<file path="config.mk">
export PLATFORM = asap7
export DESIGN_NAME = rgbw_wrd2sout
export DESIGN_NICKNAME = d
export VERILOG_FILES = /design/src/rtl/rgbw_wrd2sout.sv
export SDC_FILE = /design/constraint.sdc
export NUM_CORES = 1
export LEC_CHECK = 0
export ABC_AREA = 1
export BUFFER_PORTS_ARGS = -buffer_cell BUFx2_ASAP7_75t_R
export CAP_MARGIN = 30
export CORE_MARGIN = 2.5
export CORE_UTILIZATION = 55
export CORNER = TC
export DETAILED_ROUTE_END_ITERATION = 7
export PLACE_DENSITY_LB_ADDON = 0.05
export SYNTH_ARGS = -nofsm -noshare
export SYNTH_HDL_FRONTEND = slang
export SYNTH_SLANG_ARGS = --single-unit
</file>
<file path="constraint.sdc">
# times in ps, capacitances in fF
create_clock -name clk -period 280 [get_ports clk]
set_input_delay 14 -clock clk [delete_from_list [all_inputs] [get_ports clk]]
set_output_delay 14 -clock clk [all_outputs]
set_load 10 [all_outputs]
</file>
<file path="src/rtl/rgbw_wrd2sout.sv">
// Drains G/R/B words from a FWFT FIFO and shifts them out as an SK6812-RGBW serial stream.
// Optional macro RGBW_WHITE_EXTRACT_EN enables min(G,R,B) white extraction; otherwise W=0.
`timescale 1ns/1ps
module rgbw_wrd2sout #(
    parameter int unsigned CLKS_BIT   = 120,
    parameter int unsigned CLKS_T0H   = 29,
    parameter int unsigned CLKS_T1H   = 58,
    parameter int unsigned CLKS_RESET = 7680
) (
    input  logic        clk,
    input  logic        rst,
    input  logic [31:0] in_word,
    input  logic        in_rd_fifo_empty,
    output logic        out_rd_strobe,
    output logic        out_sdata,
    output logic        out_busy,
    output logic        out_underrun
);
    typedef enum logic [1:0] {IDLE, CONVERT, SEND_BIT, SEND_RESET} state_t;

    localparam logic [12:0] BIT_LAST  = 13'(CLKS_BIT - 1);
    localparam logic [12:0] T0H       = 13'(CLKS_T0H);
    localparam logic [12:0] T1H       = 13'(CLKS_T1H);
    localparam logic [12:0] RESET_LEN = 13'(CLKS_RESET);

    state_t      state, state_nxt;
    logic [31:0] hold, hold_nxt;
    logic [31:0] shift, shift_nxt;
    logic [12:0] cnt, cnt_nxt;
    logic [4:0]  bit_cnt, bit_nxt;
    logic        in_frame, frame_nxt;
    logic        strobe_nxt, sdata_nxt, underrun_nxt;
    logic [31:0] grbw;
    logic [7:0]  g, r, b;
    logic        unused_bits;

    assign g           = hold[23:16];
    assign r           = hold[15:8];
    assign b           = hold[7:0];
    assign unused_bits = ^hold[29:24];

`ifdef RGBW_WHITE_EXTRACT_EN
    logic [7:0] min_gr, w;
    assign min_gr = (g < r) ? g : r;
    assign w      = (min_gr < b) ? min_gr : b;
    assign grbw   = {g - w, r - w, b - w, w};
`else
    assign grbw   = {g, r, b, 8'h00};
`endif

    assign out_busy = (state != IDLE);

    always_ff @(posedge clk or negedge rst) begin
        if (!rst) begin
            state         <= IDLE;
            hold          <= '0;
            shift         <= '0;
            cnt           <= '0;
            bit_cnt       <= '0;
            in_frame      <= 1'b0;
            out_rd_strobe <= 1'b0;
            out_sdata     <= 1'b0;
            out_underrun  <= 1'b0;
        end else begin
            state         <= state_nxt;
            hold          <= hold_nxt;
            shift         <= shift_nxt;
            cnt           <= cnt_nxt;
            bit_cnt       <= bit_nxt;
            in_frame      <= frame_nxt;
            out_rd_strobe <= strobe_nxt;
            out_sdata     <= sdata_nxt;
            out_underrun  <= underrun_nxt;
        end
    end

    always_comb begin
        state_nxt    = state;
        hold_nxt     = hold;
        shift_nxt    = shift;
        cnt_nxt      = cnt;
        bit_nxt      = bit_cnt;
        frame_nxt    = in_frame;
        strobe_nxt   = 1'b0;
        sdata_nxt    = 1'b0;
        underrun_nxt = out_underrun;
        case (state)
            IDLE: begin
                if (!in_rd_fifo_empty && !out_rd_strobe) begin
                    strobe_nxt = 1'b1;
                    hold_nxt   = in_word;
                    state_nxt  = CONVERT;
                end else if (in_rd_fifo_empty && in_frame) begin
                    underrun_nxt = 1'b1;
                    frame_nxt    = 1'b0;
                end
            end
            CONVERT: begin
                if (!hold[31]) begin
                    state_nxt = IDLE;
                end else if (hold[30]) begin
                    cnt_nxt   = RESET_LEN;
                    state_nxt = SEND_RESET;
                end else begin
                    shift_nxt = grbw;
                    bit_nxt   = 5'd31;
                    cnt_nxt   = '0;
                    state_nxt = SEND_BIT;
                end
            end
            SEND_BIT: begin
                // Registered output: the line trails the counter by one clock.
                sdata_nxt = (cnt < (shift[31] ? T1H : T0H));
                if (cnt == BIT_LAST) begin
                    cnt_nxt = '0;
                    if (bit_cnt == 5'd0) begin
                        frame_nxt = 1'b1;
                        state_nxt = IDLE;
                    end else begin
                        bit_nxt   = bit_cnt - 5'd1;
                        shift_nxt = {shift[30:0], 1'b0};
                    end
                end else begin
                    cnt_nxt = cnt + 13'd1;
                end
            end
            SEND_RESET: begin
                if (cnt <= 13'd1) begin
                    cnt_nxt   = '0;
                    frame_nxt = 1'b0;
                    state_nxt = IDLE;
                end else begin
                    cnt_nxt = cnt - 13'd1;
                end
            end
            default: state_nxt = IDLE;
        endcase
    end
endmodule

</file>
### Word level (Yosys, flattened, before mapping)

Cells that the tools add are included.

* bitwise logic cells: 1
* $add $sub $neg: 3
* order comparisons: 2
* multiplexer cells: 32
* eq/ne operators: 13
* reduce and logical (&&, ||, !) cells: 16

Operator list (count)
* 2-to-1 mux 32 bit: 4
* case mux 32 bit (2 select lines): 1
* 2-to-1 mux 13 bit: 4
* case mux 13 bit (3 select lines): 1
* 2-to-1 mux 5 bit: 4
* != test 2 bit (second input constant): 9
* adder 13 x 1 -> 13 bit (second input constant): 1
* == test 13 x 7 -> 1 bit (second input constant): 1
* less-or-equal comparator 13 x 1 -> 1 bit (second input constant): 1
* less-than comparator 13 x 6 -> 1 bit: 1
* subtractor 13 x 1 -> 13 bit (second input constant): 1
* 2-to-1 mux 2 bit: 5
* case mux 5 bit (2 select lines): 1
* 2-to-1 mux 1 bit: 9
* case mux 2 bit (4 select lines): 1
* 2-to-1 mux 6 bit: 1
* AND reduction 6 bit: 1
* nonzero test 3 bit: 2
* logical NOT 5 bit: 1
* AND reduction 5 bit: 1
* subtractor 5 x 1 -> 5 bit (second input constant): 1
* == test 2 bit (second input constant): 2
* AND reduction 2 bit: 2
* AND reduction 4 bit: 1
* 8 further kinds: 11

* register bits: 88
* bits of input ports: 35

### Longest topological paths before layout

Gate-level depths: netlist of run 1.

* depth in word-level cells: 4
* gate-level depth with buffers: 10
* gate-level depth less buffers: 8

### Worst setup path after synthesis of run 1

No wires, ideal clock.

* path type: register -> register
* start point: register bit_cnt[2]
* end point: register shift[15]
* cell stages (with the launch flop): 10
* required time: 252.2 ps
* buffers on the path: 2
* data arrival time: 262.6 ps
* slack: -10.4 ps
* cell sequence: DFFASRHQNx1 > NAND3x1 > INVx1 > NAND2x1 > NOR2x1 > OAI21x1 > BUFx6f > BUFx6f > NAND3x1 > OAI21x1

* cells in the longest elaborated chain, start to end: 3

RTL lines
* start, declared: RTL line 30 `logic [4:0] bit_cnt, bit_nxt;`
* start signal, assigned: RTL line 69 `bit_cnt <= bit_nxt;`
* logical NOT 5 bit: RTL line 116 `if (bit_cnt == 5'd0) begin`
* != test 2 bit (no source line)
* AND reduction 5 bit (no source line)
* end signal, assigned: RTL line 67 `shift <= shift_nxt;`
* end, declared: RTL line 28 `logic [31:0] shift, shift_nxt;`

No other way between the ends.
A chain may end at the register's enable or synchronous reset.

### Final worst setup path of run 1

* start point: register state[1]
* end point: register shift[10]

* cells in the longest elaborated chain, start to end: 3

RTL lines
* start, declared: RTL line 26 `state_t state, state_nxt;`
* start signal, assigned: RTL line 65 `state <= state_nxt;`
* == test 2 bit or == test 2 x 1 -> 1 bit (tied branches): RTL line 87 `case (state)`
* != test 2 bit (no source line) or nonzero test 2 bit (tied branches)
* AND reduction 5 bit (no source line)

Several ways; a longest one is shown, not always the timed one.

==> results of run 1 <==
## sequential cells by signal, indices dropped and copies added (netlist names)
register and flops:
hold 26, cnt 13, out_underrun 1, in_frame 1
out_rd_strobe 1, shift 24, bit_cnt 5, state 2
out_sdata 1
## final cells by class
class / count / area, um^2 / share of cell area [%]
inverter: 40 / 1.91 / 2.22
sequential: 74 / 28.1 / 32.7
clock buffer: 14 / 1.72 / 2.00
timing repair buffer: 152 / 12.3 / 14.4
multi-input combinational: 330 / 36.2 / 42.1
tap: 80 / 2.33 / 2.72
clock inverter: 1 / 0.0729 / 0.0849
tie: 74 / 3.24 / 3.77
## metal layers
metal  up-vias  wire length, um  global-route usage (%)
M1        1917                -                       -
M4          27              125                    2.05
M3         221              711                    13.5
M5           0               42                    2.28
M2        2771              482                    13.4
M7           -                0                       0
M6           0                0                       0
## power breakdown
group,internal [W],leakage (nW),switching (W)
Sequential,0.000207,12.4,0
Clock,0.000113,2.24,0.000104
Combinational,0.0000186,64.3,0.0000198
Total,0.000339,79.0,0.000124
## cells in the final DEF (no fill, tap or decap), types with 3 or more instances in the layout
cell type	n
BUFx2	102
DFFASRHQNx1	74
TIEHIx1	74
OAI21x1	66
AO21x1	62
NOR2x1	58
NAND3x1	43
BUFx3	42
INVx1	35
NAND2x1	34
AOI21x1	25
BUFx4	9
AND2x2	7
BUFx6f	6
OR3x1	5
XOR2x2	5
NAND2x2	4
NOR3x1	4
INVx3	3
OR2x2	3
BUFx8	3
## worst paths after layout
check,from,endpoint,cells after the start
max,state[1],shift[10],8
min,rst,hold[22],4
max reg2reg,state[1],shift[10],8
min reg2reg,shift[28],shift[28],1
max in group asynchronous,rst,cnt[12],4
min in group clk,in_word[15],hold[15],4
## critical path, delay by kind of cell (launching register included)
family                 cells  cell delay [ps]
AO/OA/AOI/OAI              2               24
AND/OR/NAND/NOR            3               78
flip-flops                 1               80
buffers and inverters      3               58
## metrics by stage
step,cells,instance area (um^2),hold slack (ps)
after detailed placement,669,77.8,38.9
after floorplan,547,72.6,-7.16
after global placement,669,77.8,38.6
final,765,85.9,1.47
after global routing,765,85.9,0.0219
after CTS,748,84.4,0.00634
## kinds of logic (layout without fill, tap and decap cells)
family / Yosys count / after routing / share of synthesized area [%]
compound gates: 160 / 160 / 24.6
xor+xnor: 5 / 5 / 1.16
buf+inv: 69 / 207 / 7.22
flops: 74 / 74 / 40.5
other cells: 1 / 74 / 0.0632
simple gates: 165 / 165 / 26.4
## what timing repair did
action,in CTS,in global routing
hold buffers,60,10
setup buffers,4,7
hold endpoints to repair,55,10
pin swaps,0,1
setup endpoints to repair,9,47
resized for setup,1,6
==> out/results.tsv, run 1 <==
metric	value	unit
grt_pass1_vias	4662	
place_congestion	0.543	
core_area	121	um^2
p_leak	79.0	nW
status	finished clean	
clock_latency	63	ps
fin_crit	277	ps
yosys.area.top_type	DFFASRHQNx1	
slew_viol_final	0	
clkTransAtPathRegs	23	ps
clockRootBuffer	BUFx4	
async_reset_ff_share	100	%
area_growth	24.0	%
nNetsFinal	716	
yosys_register_bits	74	
setup.worst_path.end_class	register	
timing.final.crit_share	99.1	%
via_per_inst	6.45	
synth_ff_type	DFFASRHQNx1	
synth_area	69.3	um^2
rrSetupSlack	3	ps
wl	1.36	mm
grt_overflow	0	
grt_pass1_wl	2.23	mm
dieHeight	16.2	um
crit_fanout	23	
tritoncts	done	
post-dp-hpwl	940	um
nFillCells	656	
synthTopCellsByArea	DFFASRHQNx1 (41%), OAI21x1 (11%), NAND3x1 (10%)	
slowest_delay	80	ps
max-cap-violations	0	
drtIter0Drc	131	
drc	0	
synth_most_common_cell	DFFASRHQNx1	
total_power	0.000463	W
hold_viol	0	
dieArea	263	um^2
drive_gt1_share	29.1	%
fin_util	71.1	%
tightest_slew	124	ps
dr_total_vias	4936	
crit_chain	INVx6 > OR3x2 > NOR2x2 > INVx2 > OAI21x1 > BUFx10 > NAND3x1 > OAI21x1	
n_antenna_cell	0	
min_path_type	input port to asynchronous set/reset pin	
path_class	register to register	
cts_sinks	74	
h-tree-depth	3	
start_util	57.4	%
ys_types	35	
preCtsSetupSlack	-9.67	ps
drt_first_pass_iters	4	
layout_setup_ws	2.66	ps
rsz0062_at_grt	yes	
cts_buffer_depth	2	
num_rows	40	
yosysWarnings	1	
fin_setup_tns	0	ps
clock.fmax	3610	MHz
cp-start-kind	register	
worst-endpoint-required	323	ps
die_w	16.2	um
synthTopCellsByCount	DFFASRHQNx1 (74), OAI21x1 (66), AO21x1 (62)	
synth_area_per_cell	0.146	um^2
ys_seq_area_share	40.5	%
cts-buffers-inserted	9	
io_pins	39	
worstPathArrival	321	ps
synthCells	474	
synth_top_area_share	40.5	%
fin_skew	4.22	ps
antenna_left	0	
io_buffers	32	
vdd_drop_max	2.89	mV
cp_slowest_cell	DFFASRHQNx1	
wire_per_inst	1.78	um
crit_path_frequent_cell	OAI21x1	
p_per_area	5390	nW/um^2
grt_max_degree	38	
setup-violations-final	0	
grtUsageTotal	6.43	%
relSlewSlack	61.2	%
(Power assumes the default switching activity.)
==> run 2: changes to the inputs <==
clock period = 255 ps   (was 280 ps; I/O delays follow)
==> run 2 against run 1 <==
Against the previous run:
- the flow now finishes with violations (negative setup slack)
- maximum frequency grew 4.3%
- count of clock-buffer cells in the layout down 4
- combinational power increased by 20%
- final area is 11% higher
- critical endpoint is now shift[25]
==> out/results.tsv, run 2 (same netlist as run 1, synthesis figures left out) <==
metric	value	unit	change
combinationalPowerShare	9.3	%	was 8.3%
cts_buffer_depth	2		unchanged
switchingPower	0.000158	W	was 0.000124 W
grt_pass1_wl	2.50	mm	was 2.23 mm
clockRootBuffer	BUFx4		unchanged
tightest_slew	124	ps	about the same
wl	1.55	mm	was 1.36 mm
cp-start-kind	register		unchanged
layout_setup_ws	-10.9	ps	was 2.66 ps
core_area	121	um^2	unchanged
status	complete, but fails checks		was finished clean
pwr-share-clk	45.2	%	was 46.9%
dieArea	263	um^2	unchanged
cts_sinks	74		unchanged
place_congestion	0.546		was 0.543
p_leak	98.4	nW	was 79.0 nW
timing.final.crit_share	104	%	was 99.1%
switching_share	31.7	%	was 26.8%
worst-endpoint-required	302	ps	was 323 ps
io_pins	39		unchanged
drtIter0Drc	99		was 131
post-dp-hpwl	1.00	mm	was 940 um
holdWs	11.1	ps	was 1.47 ps
vdd_drop_max	3.43	mV	was 2.89 mV
die_w	16.2	um	unchanged
largest_reg_flops	26		unchanged
hold_viol	0		unchanged
place_area	81.5	um^2	was 77.8 um^2
n_antenna_cell	0		unchanged
fin_setup_tns	-188	ps	was 0 ps
worstPathArrival	313	ps	was 321 ps
grt_max_degree	29		was 38
fin_crit	266	ps	was 277 ps
pwr-share-seq	45.5	%	was 44.8%
final_area	95.0	um^2	was 85.9 um^2
grtUsageTotal	7.27	%	was 6.43%
path_class	register to register		unchanged
max-cap-violations	0		unchanged
reg_top3	hold x26, shift x24, cnt x13		unchanged
relSlewSlack	61.4	%	was 61.2%
antenna_left	0		unchanged
h-tree-depth	3		unchanged
clock.fmax	3760	MHz	was 3610 MHz
crit_fanout	14		was 23
clkTransAtPathRegs	25	ps	was 23 ps
rsz0062_at_grt	yes		unchanged
nNetsFinal	779		was 716
clock_latency	66	ps	was 63 ps
power.internal	0.000341	W	was 0.000339 W
slew_viol_final	0		unchanged
cts-buffers-inserted	9		unchanged
grt_pass1_vias	5099		was 4662
start_util	57.4	%	unchanged
violations	negative setup slack		
num_rows	40		unchanged
setup-violations-final	32		was 0
drive_gt1_share	38.9	%	was 29.1%
wire_per_inst	1.87	um	was 1.78 um
nFillCells	549		was 656
via_per_inst	6.49		was 6.45
tritoncts	done		unchanged
drt_first_pass_iters	4		unchanged
area_growth	37.2	%	was 24.0%
grt_overflow	0		unchanged
io_buffers	32		unchanged
p_per_area	5250	nW/um^2	was 5390 nW/um^2
dr_total_vias	5376		was 4936
regMostFlops	hold		unchanged
setup.worst_path.end_class	register		unchanged
mostFrequentLayoutCell	BUFx2		unchanged
final_cell_mix	BUFx2 (114), BUFx3 (75), DFFASRHQNx1 (74), TIEHIx1 (74), OAI21x1 (66)		was BUFx2 (102), DFFASRHQNx1 (74), TIEHIx1 (74), OAI21x1 (66), AO21x1 (62)
min_path_type	input port to register		was input port to asynchronous set/reset pin
drc	0		unchanged
dieHeight	16.2	um	unchanged
fin_skew	4.41	ps	was 4.22 ps
[run 2: cell types whose count changed in the layout (fill, tap and decap cells not counted), sizes merged]
cell  change
INV       +4
AND2      +2
BUF      +57
[run 2: layer usage]
| layer | GRT usage (%) | wire, um |
|---|---|---|
| M2 | 15.3 | 523 |
| M3 | 15.7 | 829 |
| M4 | 2.56 | 159 |
| M5 | 1.60 | 35 |
| M6 | 0 | 0 |
| M7 | 0 | 0 |
[run 2: area by class of cell]
type / instances / area (um^2) / share of cell area (%)
Multi-Input combinational cell: 332 / 38.5 / 40.5
Sequential cell: 74 / 28.1 / 29.5
Timing Repair Buffer: 213 / 19.3 / 20.3
Tie cell: 74 / 3.24 / 3.41
Tap cell: 80 / 2.33 / 2.46
Inverter: 40 / 2.04 / 2.15
Clock buffer: 10 / 1.12 / 1.18
Clock inverter: 5 / 0.467 / 0.491
[run 2: per-stage QoR]
stage | cells | util, % | total power [W] | setup slack [ps]
final | 828 | 78.7 | 0.000499 | -10.9
after global routing | 828 | 78.7 | 0.000512 | -17.3
after CTS | 820 | 77.0 | 0.000497 | -8.15
after detailed placement | 699 | 67.5 | 0.000259 | -15.3
after global placement | 699 | 67.5 | 0.000259 | -12.9
after floorplan | 547 | - | 0.000243 | -28.9
[run 2: power groups by stage]
| stage | clock, W | sequential, W | combinational, W |
|---|---|---|---|
| final | 0.000226 | 0.000227 | 0.0000463 |
| after global routing | 0.000235 | 0.000227 | 0.0000491 |
| after CTS | 0.000225 | 0.000227 | 0.0000448 |
| after detailed placement | 0 | 0.000235 | 0.0000237 |
| after global placement | 0 | 0.000235 | 0.0000236 |
| after floorplan | 0 | 0.000235 | 0.00000827 |
[run 2: worst paths after layout]
kind                       depth (start not counted)        startpoint             to  slack [ps]
setup / recovery                                   6            cnt[4]      shift[25]         -11
hold / removal                                     5  in_rd_fifo_empty   out_underrun          11
setup reg to reg                                   6            cnt[4]      shift[25]         -11
hold reg to reg                                    1         shift[11]      shift[11]          59
max in group asynchronous                          5               rst  out_rd_strobe         182
min in group asynchronous                          5               rst      shift[29]          12
[run 2: critical path: stages, from the launching register on]
cell and delay, ps:
DFFASRHQNx1 79, NOR3x1 32, NAND3x1 23, OAI21x1 27, BUFx3 32, AND2x6 33
OAI21x1 16
[run 2: repair_timing]
| action | CTS | global route |
|---|---|---|
| resized for setup | 19 | 22 |
| setup buffers | 16 | 9 |
| endpoints found under the setup margin | 60 | 55 |
| hold buffers | 83 | 0 |
| hold endpoints to repair | 54 | 0 |
| cloned | 7 | 0 |
| pin swaps | 8 | 25 |
==> run 3: changes to the inputs <==
CAP_MARGIN = 10   (was 30)
TNS_END_PERCENT = 30   (was not set)
==> run 3 against run 2 <==
Against the previous run:
- the run still ends with negative setup slack unresolved
- combinational power shrank 4.3%
- clock power is 5% lower
- utilization fell by 1.4 points
- critical path type unchanged
- sequential cell count stayed put
- via count fell by 2.9%
- final cell count down 0.72%
- sequential share of layout area increased by 0.54 points
- clock skew fell by 0.94 ps
==> out/results.tsv, run 3 (same netlist as run 1, synthesis figures left out) <==
metric	value	unit	change
setup-violations-final	31		was 32
via_per_inst	6.35		was 6.49
post-dp-hpwl	999	um	was 1.00 mm
wire_per_inst	1.80	um	was 1.87 um
crit_chain	BUFx6f > INVx6 > OR3x2 > NOR2x2 > INVx2 > OAI21x1 > BUFx6f > BUFx12f > AO21x1 > NAND2x1		was NOR3x1 > NAND3x1 > OAI21x1 > BUFx3 > AND2x6 > OAI21x1
cts_buffer_depth	2		unchanged
wl	1.48	mm	was 1.55 mm
fin_skew	3.48	ps	was 4.41 ps
start_util	57.4	%	unchanged
clkTransAtPathRegs	22	ps	was 25 ps
slowest_delay	68	ps	was 79 ps
setup.worst_path.end_class	register		unchanged
largest_reg_flops	26		unchanged
startpoint	state[1]		was cnt[4]
max-cap-violations	0		unchanged
mostFrequentLayoutCell	BUFx2		unchanged
multiInputGateArea	37.9	um^2	was 38.5 um^2
drtIter0Drc	82		was 99
layout_setup_ws	-12.6	ps	was -10.9 ps
clockRootBuffer	BUFx4		unchanged
rr_startpoint	state[1]		was cnt[4]
worstPathArrival	313	ps	about the same
drive_gt1_share	36.5	%	was 38.9%
clock.fmax	3740	MHz	was 3760 MHz
cp-start-kind	register		unchanged
timing.final.crit_share	105	%	was 104%
grt_overflow	0		unchanged
crit_path_frequent_cell	BUFx6f		was OAI21x1
reg_top3	hold x26, shift x24, cnt x13		unchanged
tritoncts	done		unchanged
worst-path-buf-inv	5		was 1
crit_cells	10		was 6
die_w	16.2	um	unchanged
regMostFlops	hold		unchanged
n_antenna_cell	0		unchanged
dr_total_vias	5220		was 5376
final_cell_mix	BUFx2 (114), DFFASRHQNx1 (74), TIEHIx1 (74), BUFx3 (72), OAI21x1 (66)		was BUFx2 (114), BUFx3 (75), DFFASRHQNx1 (74), TIEHIx1 (74), OAI21x1 (66)
place_congestion	0.544		was 0.546
place_area	81.8	um^2	was 81.5 um^2
worstHoldStart	in_word[2]		was in_rd_fifo_empty
cts_sinks	74		unchanged
antenna_left	0		unchanged
cp_slowest_cell	DFFASRHQNx1		unchanged
grt_pass1_wl	2.41	mm	was 2.50 mm
dieArea	263	um^2	unchanged
nFillCells	572		was 549
rsz0062_at_grt	yes		unchanged
io_buffers	32		unchanged
crit_family	buffers and inverters		was simple AND/OR/NAND/NOR gates
grt_max_degree	58		was 29
drc	0		unchanged
core_area	121	um^2	unchanged
area_growth	34.7	%	was 37.2%
m2_length	520	um	was 523 um
io_pins	39		unchanged
relSlewSlack	71.0	%	was 61.4%
nNetsFinal	774		was 779
final-seq-area	28.1	um^2	unchanged
vdd_drop_max	2.98	mV	was 3.43 mV
violations	negative setup slack		unchanged
slew_viol_final	0		unchanged
cts-buffers-inserted	9		unchanged
path_class	register to register		unchanged
drt_first_pass_iters	3		was 4
preCtsSetupSlack	-13.8	ps	was -15.3 ps
reg2reg_depth	10		was 6
num_rows	40		unchanged
grt_pass1_vias	5068		was 5099
status	complete, but fails checks		unchanged
p_per_area	5210	nW/um^2	was 5250 nW/um^2
tightest_slew	92.8	ps	was 124 ps
dieHeight	16.2	um	unchanged
fin_util	77.3	%	was 78.7%
holdPathStages	4		was 5
crit_fanout	6		was 14
min_path_type	input port to register		unchanged
p_leak	94.5	nW	was 98.4 nW
grtUsageTotal	6.89	%	was 7.27%
clock_latency	63	ps	was 66 ps
h-tree-depth	3		unchanged
final_area	93.3	um^2	was 95.0 um^2
fin_crit	268	ps	was 266 ps
m3_length	804	um	was 829 um
wl_m4	114	um	was 159 um
total_power	0.000486	W	was 0.000499 W
hold_viol	0		unchanged
worst-endpoint-required	300	ps	was 302 ps
## run 3: worst paths after layout
path / endpoint / slack, ps
worst max-delay path: bit_cnt[4] / -13
worst min-delay path: hold[2] / 4
worst max register to register: bit_cnt[4] / -13
worst min register to register: shift[21] / 59
max in group asynchronous: shift[19] / 201
min in group asynchronous: shift[30] / 13
## run 3: what timing repair did
action,4_1_cts,5_1_grt
hold buffers,72,9
hold endpoints to repair,44,9
gates cloned,5,0
pin swaps,9,11
setup buffers,15,2
resized for setup,22,7
setup endpoints to repair,49,49
## run 3: final cells by class
| class | count | share of cell area [%] |
|---|---|---|
| Tap cell | 80 | 2.50 |
| Inverter | 40 | 2.06 |
| Clock inverter | 2 | 0.172 |
| Multi-Input combinational cell | 331 | 40.6 |
| Sequential cell | 74 | 30.1 |
| Tie cell | 74 | 3.47 |
| Clock buffer | 12 | 1.44 |
| Timing Repair Buffer | 209 | 19.7 |
## run 3: routing by layer
metal / vias to the layer above / track usage, % / part of all wire [%]
M5: 0 / 1.92 / 2.5
M7: - / 0 / 0
M6: 0 / 0 / 0
M4: 32 / 2.29 / 7.7
M2: 2920 / 13.8 / 35
M1: 2023 / - / -
M3: 245 / 15.3 / 54
## run 3: worst min-delay path, stage by stage
cell    delay (ps)
BUFx2           15
BUFx2           17
BUFx2           17
AO21x1          20
## run 3: through the flow
stage | TNS (ps) | hold WS [ps] | std cells
global placement | -276 | 27.6 | 705
global route | -446 | 0.478 | 822
CTS | -147 | 0.0185 | 811
finish | -265 | 4.43 | 822
detailed placement | -339 | 27.6 | 705
floorplan | -723 | -8.41 | 547
## run 3: where the power goes
part           switching [W]  internal (W)
Sequential                 0      0.000228
Combinational      0.0000225     0.0000217
Clock               0.000118     0.0000968
